--- src/rtl/pcie_ss_axis_pkg.sv ---
// Shared types for the PCIe subsystem FLR request/response channel.
//   t_flr_tdata      payload of one FLR message (function id + reserved bit)
//   t_axis_pcie_flr  AXI-S style beat: tvalid + tdata
//   t_flr_req        the part of a request that is queued and echoed back
//   e_flr_rsp_state  FSM states of the FLR responder
//   flr_func_in_range  true when a request addresses an existing function
package pcie_ss_axis_pkg;

  localparam int FLR_PF_W = 3;
  localparam int FLR_VF_W = 11;

  typedef struct packed {
    logic                rsvd;
    logic                vf_active;
    logic [FLR_VF_W-1:0] vf;
    logic [FLR_PF_W-1:0] pf;
  } t_flr_tdata;

  typedef struct packed {
    logic       tvalid;
    t_flr_tdata tdata;
  } t_axis_pcie_flr;

  typedef struct packed {
    logic                vf_active;
    logic [FLR_VF_W-1:0] vf;
    logic [FLR_PF_W-1:0] pf;
  } t_flr_req;

  localparam int FLR_REQ_W = $bits(t_flr_req);

  typedef enum logic [1:0] {
    FLR_IDLE   = 2'd0,
    FLR_ASSERT = 2'd1,
    FLR_DRAIN  = 2'd2,
    FLR_RESP   = 2'd3
  } e_flr_rsp_state;

  function automatic logic flr_func_in_range(input t_flr_req req,
                                             input int       num_pf,
                                             input int       num_vf);
    logic pf_ok;
    logic vf_ok;
    pf_ok = int'(req.pf) < num_pf;
    vf_ok = !req.vf_active || (int'(req.vf) < num_vf);
    return pf_ok && vf_ok;
  endfunction

endpackage

--- src/rtl/pcie_flr_req_fifo.sv ---
// Show-ahead synchronous FIFO holding pending FLR requests.
//   avl_clk  clock
//   rst_n    synchronous active-low reset (pointers only; storage is not reset)
//   wdata    entry to write
//   wreq     write request; taken when not full, or when full and a read
//            happens in the same cycle
//   rdack    read acknowledge; pops the head shown on rdata
//   rdata    current head entry (valid while empty=0)
//   empty    no entries
//   full     2**DEPTH_LOG2 entries stored
module pcie_flr_req_fifo #(
  parameter int WIDTH      = 15,
  parameter int DEPTH_LOG2 = 3
) (
  input  logic             avl_clk,
  input  logic             rst_n,
  input  logic [WIDTH-1:0] wdata,
  input  logic             wreq,
  input  logic             rdack,
  output logic [WIDTH-1:0] rdata,
  output logic             empty,
  output logic             full
);

  localparam int DEPTH = 2 ** DEPTH_LOG2;

  logic [WIDTH-1:0]    mem [DEPTH];
  // One extra pointer bit distinguishes full from empty when the indices match.
  logic [DEPTH_LOG2:0] wr_ptr;
  logic [DEPTH_LOG2:0] rd_ptr;
  logic                do_wr;
  logic                do_rd;

  assign empty = (wr_ptr == rd_ptr);
  assign full  = (wr_ptr[DEPTH_LOG2] != rd_ptr[DEPTH_LOG2]) &&
                 (wr_ptr[DEPTH_LOG2-1:0] == rd_ptr[DEPTH_LOG2-1:0]);

  assign do_rd = rdack && !empty;
  // A pop in the same cycle frees the slot the write lands in.
  assign do_wr = wreq && (!full || do_rd);

  assign rdata = mem[rd_ptr[DEPTH_LOG2-1:0]];

  always_ff @(posedge avl_clk) begin
    if (do_wr) begin
      mem[wr_ptr[DEPTH_LOG2-1:0]] <= wdata;
    end
  end

  always_ff @(posedge avl_clk) begin
    if (!rst_n) begin
      wr_ptr <= '0;
      rd_ptr <= '0;
    end else begin
      if (do_wr) begin
        wr_ptr <= wr_ptr + 1'b1;
      end
      if (do_rd) begin
        rd_ptr <= rd_ptr + 1'b1;
      end
    end
  end

endmodule

--- src/rtl/pcie_flr_responder.sv ---
// FIM-side endpoint of the FLR request/response channel.
// Queues incoming PF/VF FLR requests, resets the target function, waits for it
// to go idle (or times out) and returns one completion echoing pf/vf/vf_active.
//   avl_clk       clock
//   rst_n         synchronous active-low reset
//   flr_req_if    FLR request beat, taken whenever tvalid=1 (no backpressure)
//   flr_rsp_if    FLR completion beat, tvalid is a one-cycle pulse
//   pf_flr_rst_n  per-PF function reset, active-low
//   vf_flr_rst    VF reset active, qualifies vf_flr_pf / vf_flr_vf
//   vf_flr_pf     PF owning the VF under reset
//   vf_flr_vf     VF under reset
//   func_idle     target function has no outstanding traffic (used in DRAIN)
//   busy          FSM active or requests pending
//   err_overflow  sticky: a request was dropped because the queue was full
//   err_timeout   sticky: drain wait expired before func_idle
//   err_bad_func  sticky: request addressed a non-existent PF/VF
module pcie_flr_responder
  import pcie_ss_axis_pkg::*;
#(
  parameter int NUM_PF          = 1,
  parameter int NUM_VF          = 1,
  parameter int FIFO_DEPTH_LOG2 = 3,
  parameter int HOLD_CYCLES     = 16,
  parameter int TIMEOUT_CYCLES  = 4096
) (
  input  logic                avl_clk,
  input  logic                rst_n,
  input  t_axis_pcie_flr      flr_req_if,
  output t_axis_pcie_flr      flr_rsp_if,
  output logic [NUM_PF-1:0]   pf_flr_rst_n,
  output logic                vf_flr_rst,
  output logic [FLR_PF_W-1:0] vf_flr_pf,
  output logic [FLR_VF_W-1:0] vf_flr_vf,
  input  logic                func_idle,
  output logic                busy,
  output logic                err_overflow,
  output logic                err_timeout,
  output logic                err_bad_func
);

  localparam int HOLD_W = $clog2(HOLD_CYCLES + 1);
  localparam int TMO_W  = $clog2(TIMEOUT_CYCLES + 1);
  localparam logic [HOLD_W-1:0] HOLD_LAST = HOLD_W'(HOLD_CYCLES - 1);
  localparam logic [TMO_W-1:0]  TMO_LAST  = TMO_W'(TIMEOUT_CYCLES - 1);

  e_flr_rsp_state    state;
  t_flr_req          req_in;
  t_flr_req          fifo_head;
  t_flr_req          cur_req;
  logic              fifo_empty;
  logic              fifo_full;
  logic              fifo_pop;
  logic [HOLD_W-1:0] hold_cnt;
  logic [TMO_W-1:0]  tmo_cnt;
  logic [NUM_PF-1:0] pf_sel;
  logic              unused_rsvd;

  assign req_in      = {flr_req_if.tdata.vf_active, flr_req_if.tdata.vf, flr_req_if.tdata.pf};
  assign unused_rsvd = flr_req_if.tdata.rsvd;

  // Pop only from IDLE, so one request is serviced at a time and the cycle
  // after RESP is the earliest the next head can be taken.
  assign fifo_pop = (state == FLR_IDLE) && !fifo_empty;

  pcie_flr_req_fifo #(
    .WIDTH      (FLR_REQ_W),
    .DEPTH_LOG2 (FIFO_DEPTH_LOG2)
  ) u_req_fifo (
    .avl_clk (avl_clk),
    .rst_n   (rst_n),
    .wdata   (req_in),
    .wreq    (flr_req_if.tvalid),
    .rdack   (fifo_pop),
    .rdata   (fifo_head),
    .empty   (fifo_empty),
    .full    (fifo_full)
  );

  // One-hot select of the PF under reset. Built by comparison rather than by
  // indexing so an out-of-range pf can never address a non-existent bit.
  always_comb begin
    pf_sel = '0;
    for (int i = 0; i < NUM_PF; i++) begin
      pf_sel[i] = (int'(cur_req.pf) == i);
    end
  end

  // Outputs are registered from the current state, so the function reset
  // appears one cycle after ASSERT is entered and is released on the same
  // edge that raises the completion pulse.
  always_ff @(posedge avl_clk) begin
    if (!rst_n) begin
      state         <= FLR_IDLE;
      hold_cnt      <= '0;
      tmo_cnt       <= '0;
      flr_rsp_if    <= '0;
      pf_flr_rst_n  <= '1;
      vf_flr_rst    <= 1'b0;
      vf_flr_pf     <= '0;
      vf_flr_vf     <= '0;
      busy          <= 1'b0;
      err_overflow  <= 1'b0;
      err_timeout   <= 1'b0;
      err_bad_func  <= 1'b0;
    end else begin
      flr_rsp_if.tvalid <= 1'b0;
      busy              <= (state != FLR_IDLE) || !fifo_empty;

      if (flr_req_if.tvalid && fifo_full && !fifo_pop) begin
        err_overflow <= 1'b1;
      end

      case (state)
        FLR_IDLE: begin
          if (!fifo_empty) begin
            cur_req <= fifo_head;
            if (flr_func_in_range(fifo_head, NUM_PF, NUM_VF)) begin
              state    <= FLR_ASSERT;
              hold_cnt <= '0;
            end else begin
              // Nothing to reset; acknowledge so the requester is not stranded.
              state        <= FLR_RESP;
              err_bad_func <= 1'b1;
            end
          end
        end

        FLR_ASSERT, FLR_DRAIN: begin
          if (cur_req.vf_active) begin
            vf_flr_rst <= 1'b1;
            vf_flr_pf  <= cur_req.pf;
            vf_flr_vf  <= cur_req.vf;
          end else begin
            pf_flr_rst_n <= ~pf_sel;
          end

          if (state == FLR_ASSERT) begin
            if (hold_cnt == HOLD_LAST) begin
              state   <= FLR_DRAIN;
              tmo_cnt <= '0;
            end else begin
              hold_cnt <= hold_cnt + 1'b1;
            end
          end else begin
            // func_idle is checked first so it wins a tie with the timeout.
            if (func_idle) begin
              state <= FLR_RESP;
            end else if (tmo_cnt == TMO_LAST) begin
              state       <= FLR_RESP;
              err_timeout <= 1'b1;
            end else begin
              tmo_cnt <= tmo_cnt + 1'b1;
            end
          end
        end

        FLR_RESP: begin
          pf_flr_rst_n                <= '1;
          vf_flr_rst                  <= 1'b0;
          vf_flr_pf                   <= '0;
          vf_flr_vf                   <= '0;
          flr_rsp_if.tvalid           <= 1'b1;
          flr_rsp_if.tdata            <= '0;
          flr_rsp_if.tdata.pf         <= cur_req.pf;
          flr_rsp_if.tdata.vf         <= cur_req.vf;
          flr_rsp_if.tdata.vf_active  <= cur_req.vf_active;
          state                       <= FLR_IDLE;
        end
      endcase
    end
  end

endmodule

--- config.mk ---
export PLATFORM = asap7
export DESIGN_NAME = pcie_flr_responder
export DESIGN_NICKNAME = d
export VERILOG_FILES = /design/src/rtl/pcie_ss_axis_pkg.sv /design/src/rtl/pcie_flr_req_fifo.sv /design/src/rtl/pcie_flr_responder.sv
export SDC_FILE = /design/constraint.sdc
export NUM_CORES = 1
export LEC_CHECK = 0
export ABC_AREA = 1
export ABC_CLOCK_PERIOD_IN_PS = 1070
export BUFFER_PORTS_ARGS = -buffer_cell BUFx2_ASAP7_75t_R
export CAP_MARGIN = 40
export CORE_ASPECT_RATIO = 0.7
export CORE_MARGIN = 1
export CORE_UTILIZATION = 40
export CORNER = TC
export DETAILED_ROUTE_END_ITERATION = 12
export SYNTH_ARGS = -nofsm -noshare
export SYNTH_HDL_FRONTEND = slang
export SYNTH_SLANG_ARGS = --single-unit
--- constraint.sdc ---
# times in ps, capacitances in fF
create_clock -name avl_clk -period 1070 [get_ports avl_clk]
set_clock_uncertainty 20 [all_clocks]
set_input_delay 321 -clock avl_clk [delete_from_list [all_inputs] [get_ports avl_clk]]
set_output_delay 321 -clock avl_clk [all_outputs]
set_load 2 [all_outputs]
==> impl_metrics.toml, run 1 <==
[sta]
fmax_ghz = 1.84
finalSetupViolCount = 0
slew_viol_final = 0
rsz0062_at_grt = "false"
period_share_pct = 50.9
post-route-min-period_ps = 545
tightest_slew_ps = 204
worst_hold_slack_ps = 33.6
finalSetupTns_ps = 0
hold_viol_final = 0
relSlewSlack_pct = 36.2

[critical_path]
crit_path_max_fanout = 43
max_stage_delay_ps = 112
crit_arrival_ps = 589
required_ps = 1114
r2r_setup_slack_ps = 525
critical-path-top-delay-family = "simple AND/OR/NAND/NOR gates"
critPathKind = "reg -> reg"
path_buf_inv = 2
cp-end-kind = "flop"
crit_slowest_cell = "DFFHQNx3"
startpoint_type = "flop"
crit_chain = "BUFx16f, INVx3, NOR2x1, OAI21x1, AOI21x1, NOR2x1, NAND2x1, NOR2x1, NAND2x1, OAI21x1, NAND3x1, AOI21x1, NAND2x1, AOI21x1"

[route]
routed_wl_um = 2480
viasPerCell = 6.97
drt_iter0_markers = 116
vias = 8392
ant_nets = 0
drt-wirelength-per-cell_um = 2.06
drt-pass1-iter-count = 4
drc_errors = 0

[finish]
multi_input_area_um2 = 67.4
drive_above_1_share_pct = 14.3
nets = 1106
ff_latch_area_um2 = 58.9
area_delta_synth_final_pct = 6.54
antennaDiodeCount = 0
layout_commonest_cell = "NOR2x1"
final_cell_mix = "NOR2x1 (213), DFFHQNx1 (200), AO21x1 (181), INVx1 (104), AOI21x1 (69)"
fillers = 1638
design_area_um2 = 146

[yosys]
synthFlopType = "DFFHQNx1"
yosysWarnings = 1
syn_area_um2 = 137
synth_cell_types = 32
yosysTopAreaCellShare_pct = 43.1
syn_area_per_cell_um2 = 0.128
synthCells = 1068
syn-num-nets = 1088
synthArstFlopShare_pct = 0
yosysTopAreaCell = "DFFHQNx1"
synth_seq_cells = 202
ys_top_cells_by_area = "DFFHQNx1 (43%), NOR2x1 (14%), AO21x1 (12%), AOI21x1 (5.9%), OAI21x1 (4.2%)"
yosysSeqAreaShare_pct = 43.1

[global_route]
grt_pass1_vias = 7504
grt_pass1_wl_um = 3900
grt_max_degree = 48
grt_usage_pct = 7.11
overflow = 0

[clocking]
cts_tree = "done"
cts_buffer_depth = 3
ctsResizeCount = 0
cts_buffers = 13
htreeDepth = 1
hold_buffers = 0
cts_root_buffer = "BUFx8"
post_cts.repair.setup_buffers = 0
clock_latency_ps = 80
clock_sinks = 202
clk_pin_slew_ps = 17

[min_path]
hold_path_class = "reg -> reg"

[floorplanning]
fp.dieH_um = 17.5
start_util_pct = 41.0
io_pins = 57
rows = 56
die_w_um = 24.1
core_area_um2 = 333
die-area_um2 = 421

[place]
hpwl_um = 1570
placed_area_um2 = 139
portBuffers = 54
gp_congestion = 0.525

[power]
leakagePower_nw = 124
max-vdd-ir-drop_mv = 3.06
pwr_density_cell_mw_per_mm2 = 5780

[flow_run]
maxCapViolations = 0

[status]
status = "finished clean"
-- stage by stage --
step | util, % | total power [mW] | instances | setup WS, ps
floorplan | - | 0.626 | 1068 | 579
global placement | 41.8 | 0.655 | 1181 | 466
detailed placement | 41.8 | 0.656 | 1181 | 467
CTS | 43.5 | 0.843 | 1202 | 506
global route | 43.7 | 0.871 | 1204 | 508
finish | 43.7 | 0.842 | 1204 | 525
-- area by class of cell --
class / instances / area share [%]
timing repair buffer: 66 / 3.82
inverter: 107 / 3.26
tie: 1 / 0.0300
multi-input combinational: 695 / 46.3
sequential: 202 / 40.5
clock inverter: 2 / 0.220
clock buffer: 19 / 3.66
tap: 112 / 2.24
-- report_power, final --
group	internal, mW	leakage [nW]	total [mW]	switching [mW]
sequential	0.316	45.4	0.356	0.0397
combinational	0.125	70.0	0.295	0.171
clock	0.108	8.78	0.191	0.0827
total	0.549	124	0.842	0.293
-- routing by layer --
layer | track usage [%] | wire (um) | up-vias
M1 | - | - | 3508
M2 | 19.0 | 1190 | 4560
M3 | 12.9 | 1090 | 259
M4 | 1.44 | 131 | 65
M5 | 1.48 | 76 | 0
M6 | 0 | 0 | 0
M7 | 0 | 0 | -
-- Yosys cell counts (2+ instances only) --
cell type,count
NOR2x1,213
DFFHQNx1,202
AO21x1,181
INVx1,104
AOI21x1,69
OAI21x1,49
NAND2x1,44
BUFx2,38
AND2x2,28
AND3x1,22
AO22x1,15
BUFx3,15
AO32x1,14
OR3x1,14
OA21x2,13
NOR2x2,8
BUFx6f,7
NAND3x1,6
NAND2x2,5
XOR2x2,4
AND2x4,2
BUFx4f,2
INVx3,2
OAI22x1,2
OR4x1,2
-- logic make-up after synthesis --
| logic type | share of synthesized area (%) |
|---|---|
| buf+inv | 7.57 |
| simple gates | 23.3 |
| other cells | 0.0320 |
| xor+xnor | 0.586 |
| flops | 43.1 |
| compound gates | 25.5 |
-- path summary, 6_finish.rpt --
| kind | start | endpoint | cells past startpoint |
|---|---|---|---|
| hold / removal | tmo_cnt[11] | tmo_cnt[11] | 1 |
| setup reg to reg | flop | hold_cnt[0] | 14 |
| hold reg to reg | tmo_cnt[11] | tmo_cnt[11] | 1 |
| setup / recovery | flop | hold_cnt[0] | 14 |
-- sequential cells by signal, summed over array words and instances (netlist names), named ones only --
register           cells
vf_flr_pf              3
u_req_fifo.mem       120
vf_flr_rst             1
u_req_fifo.wr_ptr      4
pf_flr_rst_n           1
state                  2
flr_rsp_if            16
cur_req               15
err_bad_func           1
err_timeout            1
hold_cnt               5
err_overflow           1
vf_flr_vf             11
tmo_cnt               13
busy                   1
u_req_fifo.rd_ptr      4
(Power assumes the default switching activity.)
==> inputs of run 2 (changes only) <==
Settings changed: ABC_CLOCK_PERIOD_IN_PS 1070 to 460.
Clock period 1070 ps to 460 ps, I/O delays scaled along.
==> run 2 against run 1 <==
  * Utilization is 0.061 points higher
  * Final cell count is 0.83% higher
  * Combinational power is 140% higher
  * Largest cell class unchanged
==> impl_metrics.toml, run 2 (synthesis results as in run 1) <==
[status]
status = "finished clean"

[power]
power_mw = 1.92
leakagePower_nw = 125
max-vdd-ir-drop_mv = 7.24
pwr_density_cell_mw_per_mm2 = 13200

[sta]
post-route-min-period_ps = 414
relSlewSlack_pct = 64.4
fmax_ghz = 2.42
finalSetupTns_ps = 0
period_share_pct = 89.9
tightest_slew_ps = 114
slew_viol_final = 0
rsz0062_at_grt = "false"
hold_viol_final = 0
finalSetupViolCount = 0

[route]
drt-wirelength-per-cell_um = 2.07
drt-pass1-iter-count = 3
vias = 8447
drt_iter0_markers = 127
drc_errors = 0
viasPerCell = 6.96
routed_wl_um = 2520
ant_nets = 0

[finish]
antennaDiodeCount = 0
drive_above_1_share_pct = 15.1
design_area_um2 = 146
final_util_pct = 43.8
final_cell_mix = "NOR2x1 (213), DFFHQNx1 (200), AO21x1 (181), INVx1 (104), AOI21x1 (69)"
largest_reg_flops = 120
nets = 1116
area_delta_synth_final_pct = 6.68
layout_commonest_cell = "NOR2x1"

[global_route]
grt_pass1_wl_um = 3990
grt_max_degree = 41
overflow = 0
grt_pass1_vias = 7604
grt_usage_pct = 7.28

[floorplanning]
start_util_pct = 41.0
io_pins = 57
rows = 56
die-area_um2 = 421
die_w_um = 24.1
fp.dieH_um = 17.5
core_area_um2 = 333

[clocking]
htreeDepth = 1
cts_buffer_depth = 3
cts_root_buffer = "BUFx8"
cts_tree = "done"
cts_buffers = 12
clock_sinks = 202
post_cts.repair.setup_buffers = 0
ctsResizeCount = 0
clock_latency_ps = 79
hold_buffers = 0
clk_pin_slew_ps = 17

[place]
portBuffers = 54
placed_area_um2 = 141
gp_congestion = 0.537
hpwl_um = 1640

[critical_path]
startpoint_type = "flop"
critPathKind = "reg -> reg"
crit_arrival_ps = 457
crit_path_max_fanout = 37
cp-end-kind = "flop"
required_ps = 504

[flow_run]
maxCapViolations = 0

[min_path]
hold_path_class = "reg -> reg"
run 2: final timing paths:
| path | start | to | slack (ps) | depth (start not counted) |
|---|---|---|---|---|
| max reg2reg | flop | hold_cnt[0] | 46 | 12 |
| min reg2reg | tmo_cnt[11] | tmo_cnt[11] | 34 | 1 |
| max | flop | hold_cnt[0] | 46 | 12 |
| min | tmo_cnt[11] | tmo_cnt[11] | 34 | 1 |
run 2: critical path: stages, from the launching register on:
cell	delay (ps)
DFFHQNx3	80
BUFx6f	39
AOI21x1	27
OAI21x1	16
AOI21x1	16
NOR2x1	27
NAND2x1	22
NOR2x1	17
NAND3x1	23
AOI21x1	20
AOI21x1	38
OAI21x1	19
AOI21x1	13
run 2: layout make-up:
| cell class | count | area, um^2 |
|---|---|---|
| flip-flops and latches | 202 | 58.9 |
| multi-input cells | 695 | 67.4 |
| tie cells | 1 | 0.0437 |
| clock inverters | 2 | 0.146 |
| well taps | 112 | 3.27 |
| repair buffers | 77 | 6.47 |
| clock buffers | 18 | 4.81 |
| inverters | 107 | 4.75 |
| fillers | 1673 | 187 |
run 2: metrics by stage:
stage	setup WS (ps)	hold slack (ps)	cells
floorplan	99.7	31.8	1068
CTS	49.7	34.5	1214
detailed placement	49.6	34.0	1194
finish	46.3	34.3	1214
global route	24.0	36.9	1214
global placement	50.2	34.2	1194
run 2: where the power goes:
| group | leakage, nW | switching, mW | internal [mW] |
|---|---|---|---|
| registers | 45.4 | 0.0796 | 0.734 |
| logic | 71.7 | 0.414 | 0.291 |
| clock network | 7.59 | 0.182 | 0.221 |
run 2: metal layers:
| layer | vias to the layer above | track usage [%] | wire (um) |
|---|---|---|---|
| M1 | 3528 | - | - |
| M5 | 0 | 1.40 | 71 |
| M6 | 0 | 0 | 0 |
| M4 | 65 | 1.33 | 120 |
| M2 | 4606 | 20.0 | 1260 |
| M3 | 248 | 12.9 | 1070 |
| M7 | - | 0 | 0 |
==> inputs of run 3 (changes only) <==
Settings changed: ABC_AREA 1 to 0, SKIP_LAST_GASP set to 1.
==> run 3 against run 2 <==
  * Count of clock-buffer cells in the layout stayed put
  * Via count decreased by 1.7%
  * Critical path type unchanged
  * Combinational power fell by 18%
  * Non-clock buffer count down 3
  * Register-to-register slack got worse by 40 ps
  * Worst setup slack worse by 40 ps
  * Final cell count fell by 5.6%
  * Area after synthesis decreased by 2.8%
  * Design area fell by 3.0%
  * Clock power shrank 4%
  * Sequential share of layout area rose by 1.2 points
  * Sequential cell count stayed put
==> impl_metrics.toml, run 3 <==
[min_path]
hold_path_class = "reg -> reg"

[yosys]
yosysWarnings = 1
yosysTopAreaCell = "DFFHQNx1"
synthTopCellsByCount = "DFFHQNx1 (202), NAND2x1 (182), OA21x2 (105)"
synthArstFlopShare_pct = 0
ys_top_cells_by_area = "DFFHQNx1 (44%), NAND2x1 (12%), OA21x2 (8.1%), AO21x1 (4.3%), OA211x2 (4.0%)"
yosys.cell_count.top_type = "DFFHQNx1"
yosysSeqAreaShare_pct = 44.3
synthCells = 1004
synth_cell_types = 40
syn_area_um2 = 133
yosysTopAreaCellShare_pct = 44.3
synth_seq_cells = 202
syn_area_per_cell_um2 = 0.132
synthFlopType = "DFFHQNx1"
syn-num-nets = 1024

[clocking]
clk_pin_slew_ps = 18
post_cts.repair.setup_buffers = 0
cts_buffer_depth = 3
cts_buffers = 13
clock_latency_ps = 78
cts_root_buffer = "BUFx8"
htreeDepth = 1
hold_buffers = 0
cts_tree = "done"
clock_sinks = 202
ctsResizeCount = 0

[finish]
antennaDiodeCount = 0
layout_commonest_cell = "DFFHQNx1"
ff_latch_area_um2 = 58.9
nets = 1048
area_delta_synth_final_pct = 6.56
design_area_um2 = 142
drive_above_1_share_pct = 30.6
largest_reg_flops = 120
final_cell_mix = "DFFHQNx1 (201), NAND2x1 (182), OA21x2 (105), INVx1 (88), AO21x1 (66)"
fillers = 1612
multi_input_area_um2 = 64.3

[sta]
finalSetupViolCount = 0
rsz0062_at_grt = "false"
relSlewSlack_pct = 44.3
worst_hold_slack_ps = 33.1
finalSetupTns_ps = 0
period_share_pct = 98.5
slew_viol_final = 0
post-route-min-period_ps = 453
fmax_ghz = 2.21
tightest_slew_ps = 178
hold_viol_final = 0

[critical_path]
cp-end-kind = "flop"
required_ps = 512
max_stage_delay_ps = 69
crit_chain = "BUFx10, OA211x2, AOI21x1, AND4x2, AND5x2, AND3x4, OAI21x1, OA211x2"
crit_arrival_ps = 505
crit_top_cell = "OA211x2"
startpoint_type = "flop"
crit_slowest_cell = "OA211x2"
crit_path_max_fanout = 82
critPathKind = "reg -> reg"

[route]
drt_iter0_markers = 180
vias = 8300
drt-wirelength-per-cell_um = 2.18
routed_wl_um = 2500
drc_errors = 0
drt-pass1-iter-count = 3
viasPerCell = 7.24
ant_nets = 0

[power]
p_sw_mw = 0.585
pwr_density_cell_mw_per_mm2 = 12700
p_clk_share_pct = 21.6
max-vdd-ir-drop_mv = 5.44
p_seq_share_pct = 46.3
leakagePower_nw = 128
pwr-share-comb_pct = 32.2
internal_power_mw = 1.21
switching_share_pct = 32.7

[flow_run]
maxCapViolations = 0

[floorplanning]
start_util_pct = 40.5
rows = 56
io_pins = 57
die-area_um2 = 410
die_w_um = 23.8
fp.dieH_um = 17.2
core_area_um2 = 328

[place]
portBuffers = 54
gp_congestion = 0.532
hpwl_um = 1630
placed_area_um2 = 136

[global_route]
grt_pass1_wl_um = 3890
grt_max_degree = 83
grt_usage_pct = 7.23
grt_pass1_vias = 7363
overflow = 0

[status]
status = "finished clean"
run 3: metrics by stage:
stage,power [mW],worst slack [ps],cells,utilization [%]
2_1_floorplan,1.34,97.6,1004,-
3_3_place_gp,1.42,52.3,1125,41.6
3_5_place_dp,1.43,51.7,1125,41.6
4_1_cts,1.80,46.9,1146,43.1
5_1_grt,1.85,12.6,1146,43.1
6_report,1.79,6.72,1146,43.1
run 3: worst max-delay path: cells and delay by family, from the launching register on:
family | cells | cell delay, ps
AOI/OAI and AO/OA | 4 | 150
and+or+nand+nor | 3 | 120
DFF | 1 | 65
buffers and inverters | 1 | 37
run 3: power groups by stage:
stage               sequential [mW]  combinational, mW  clock, mW
global placement              0.849              0.575          0
finish                        0.829              0.576      0.387
CTS                           0.831              0.579      0.391
detailed placement            0.848              0.577          0
global route                  0.836              0.608      0.406
floorplan                     0.831              0.511          0
run 3: cells by family after synthesis:
kind of cell / share of synthesized area (%)
other: 0.0329
and+or+nand+nor: 22.8
buffers and inverters: 7.20
AOI/OAI and AO/OA: 24.6
xor gates and xnor gates: 1.09
DFF: 44.3
run 3: cell type report:
type                       instances  share of cell area [%]
multi-input combinational        647                    45.4
sequential                       202                    41.6
timing repair buffer              74                    4.22
clock buffer                      18                    3.05
inverter                          89                    2.76
tap                              112                    2.31
clock inverter                     3                   0.566
tie                                1                  0.0309
run 3: path summary, 6_finish.rpt:
path	startpoint	end	slack [ps]	depth (start not counted)
hold / removal	vf_flr_vf[4]	vf_flr_vf[4]	33	1
hold reg to reg	vf_flr_vf[4]	vf_flr_vf[4]	33	1
setup / recovery	flop	hold_cnt[4]	7	8
setup reg to reg	flop	hold_cnt[4]	7	8
run 3: per-layer routing:
metal	up-vias	routed length, um	global-route usage (%)
M1	3393	-	-
M2	4606	1290	20.7
M3	249	992	11.9
M4	52	141	1.64
M5	0	74	1.52
M6	0	0	0
M7	-	0	0
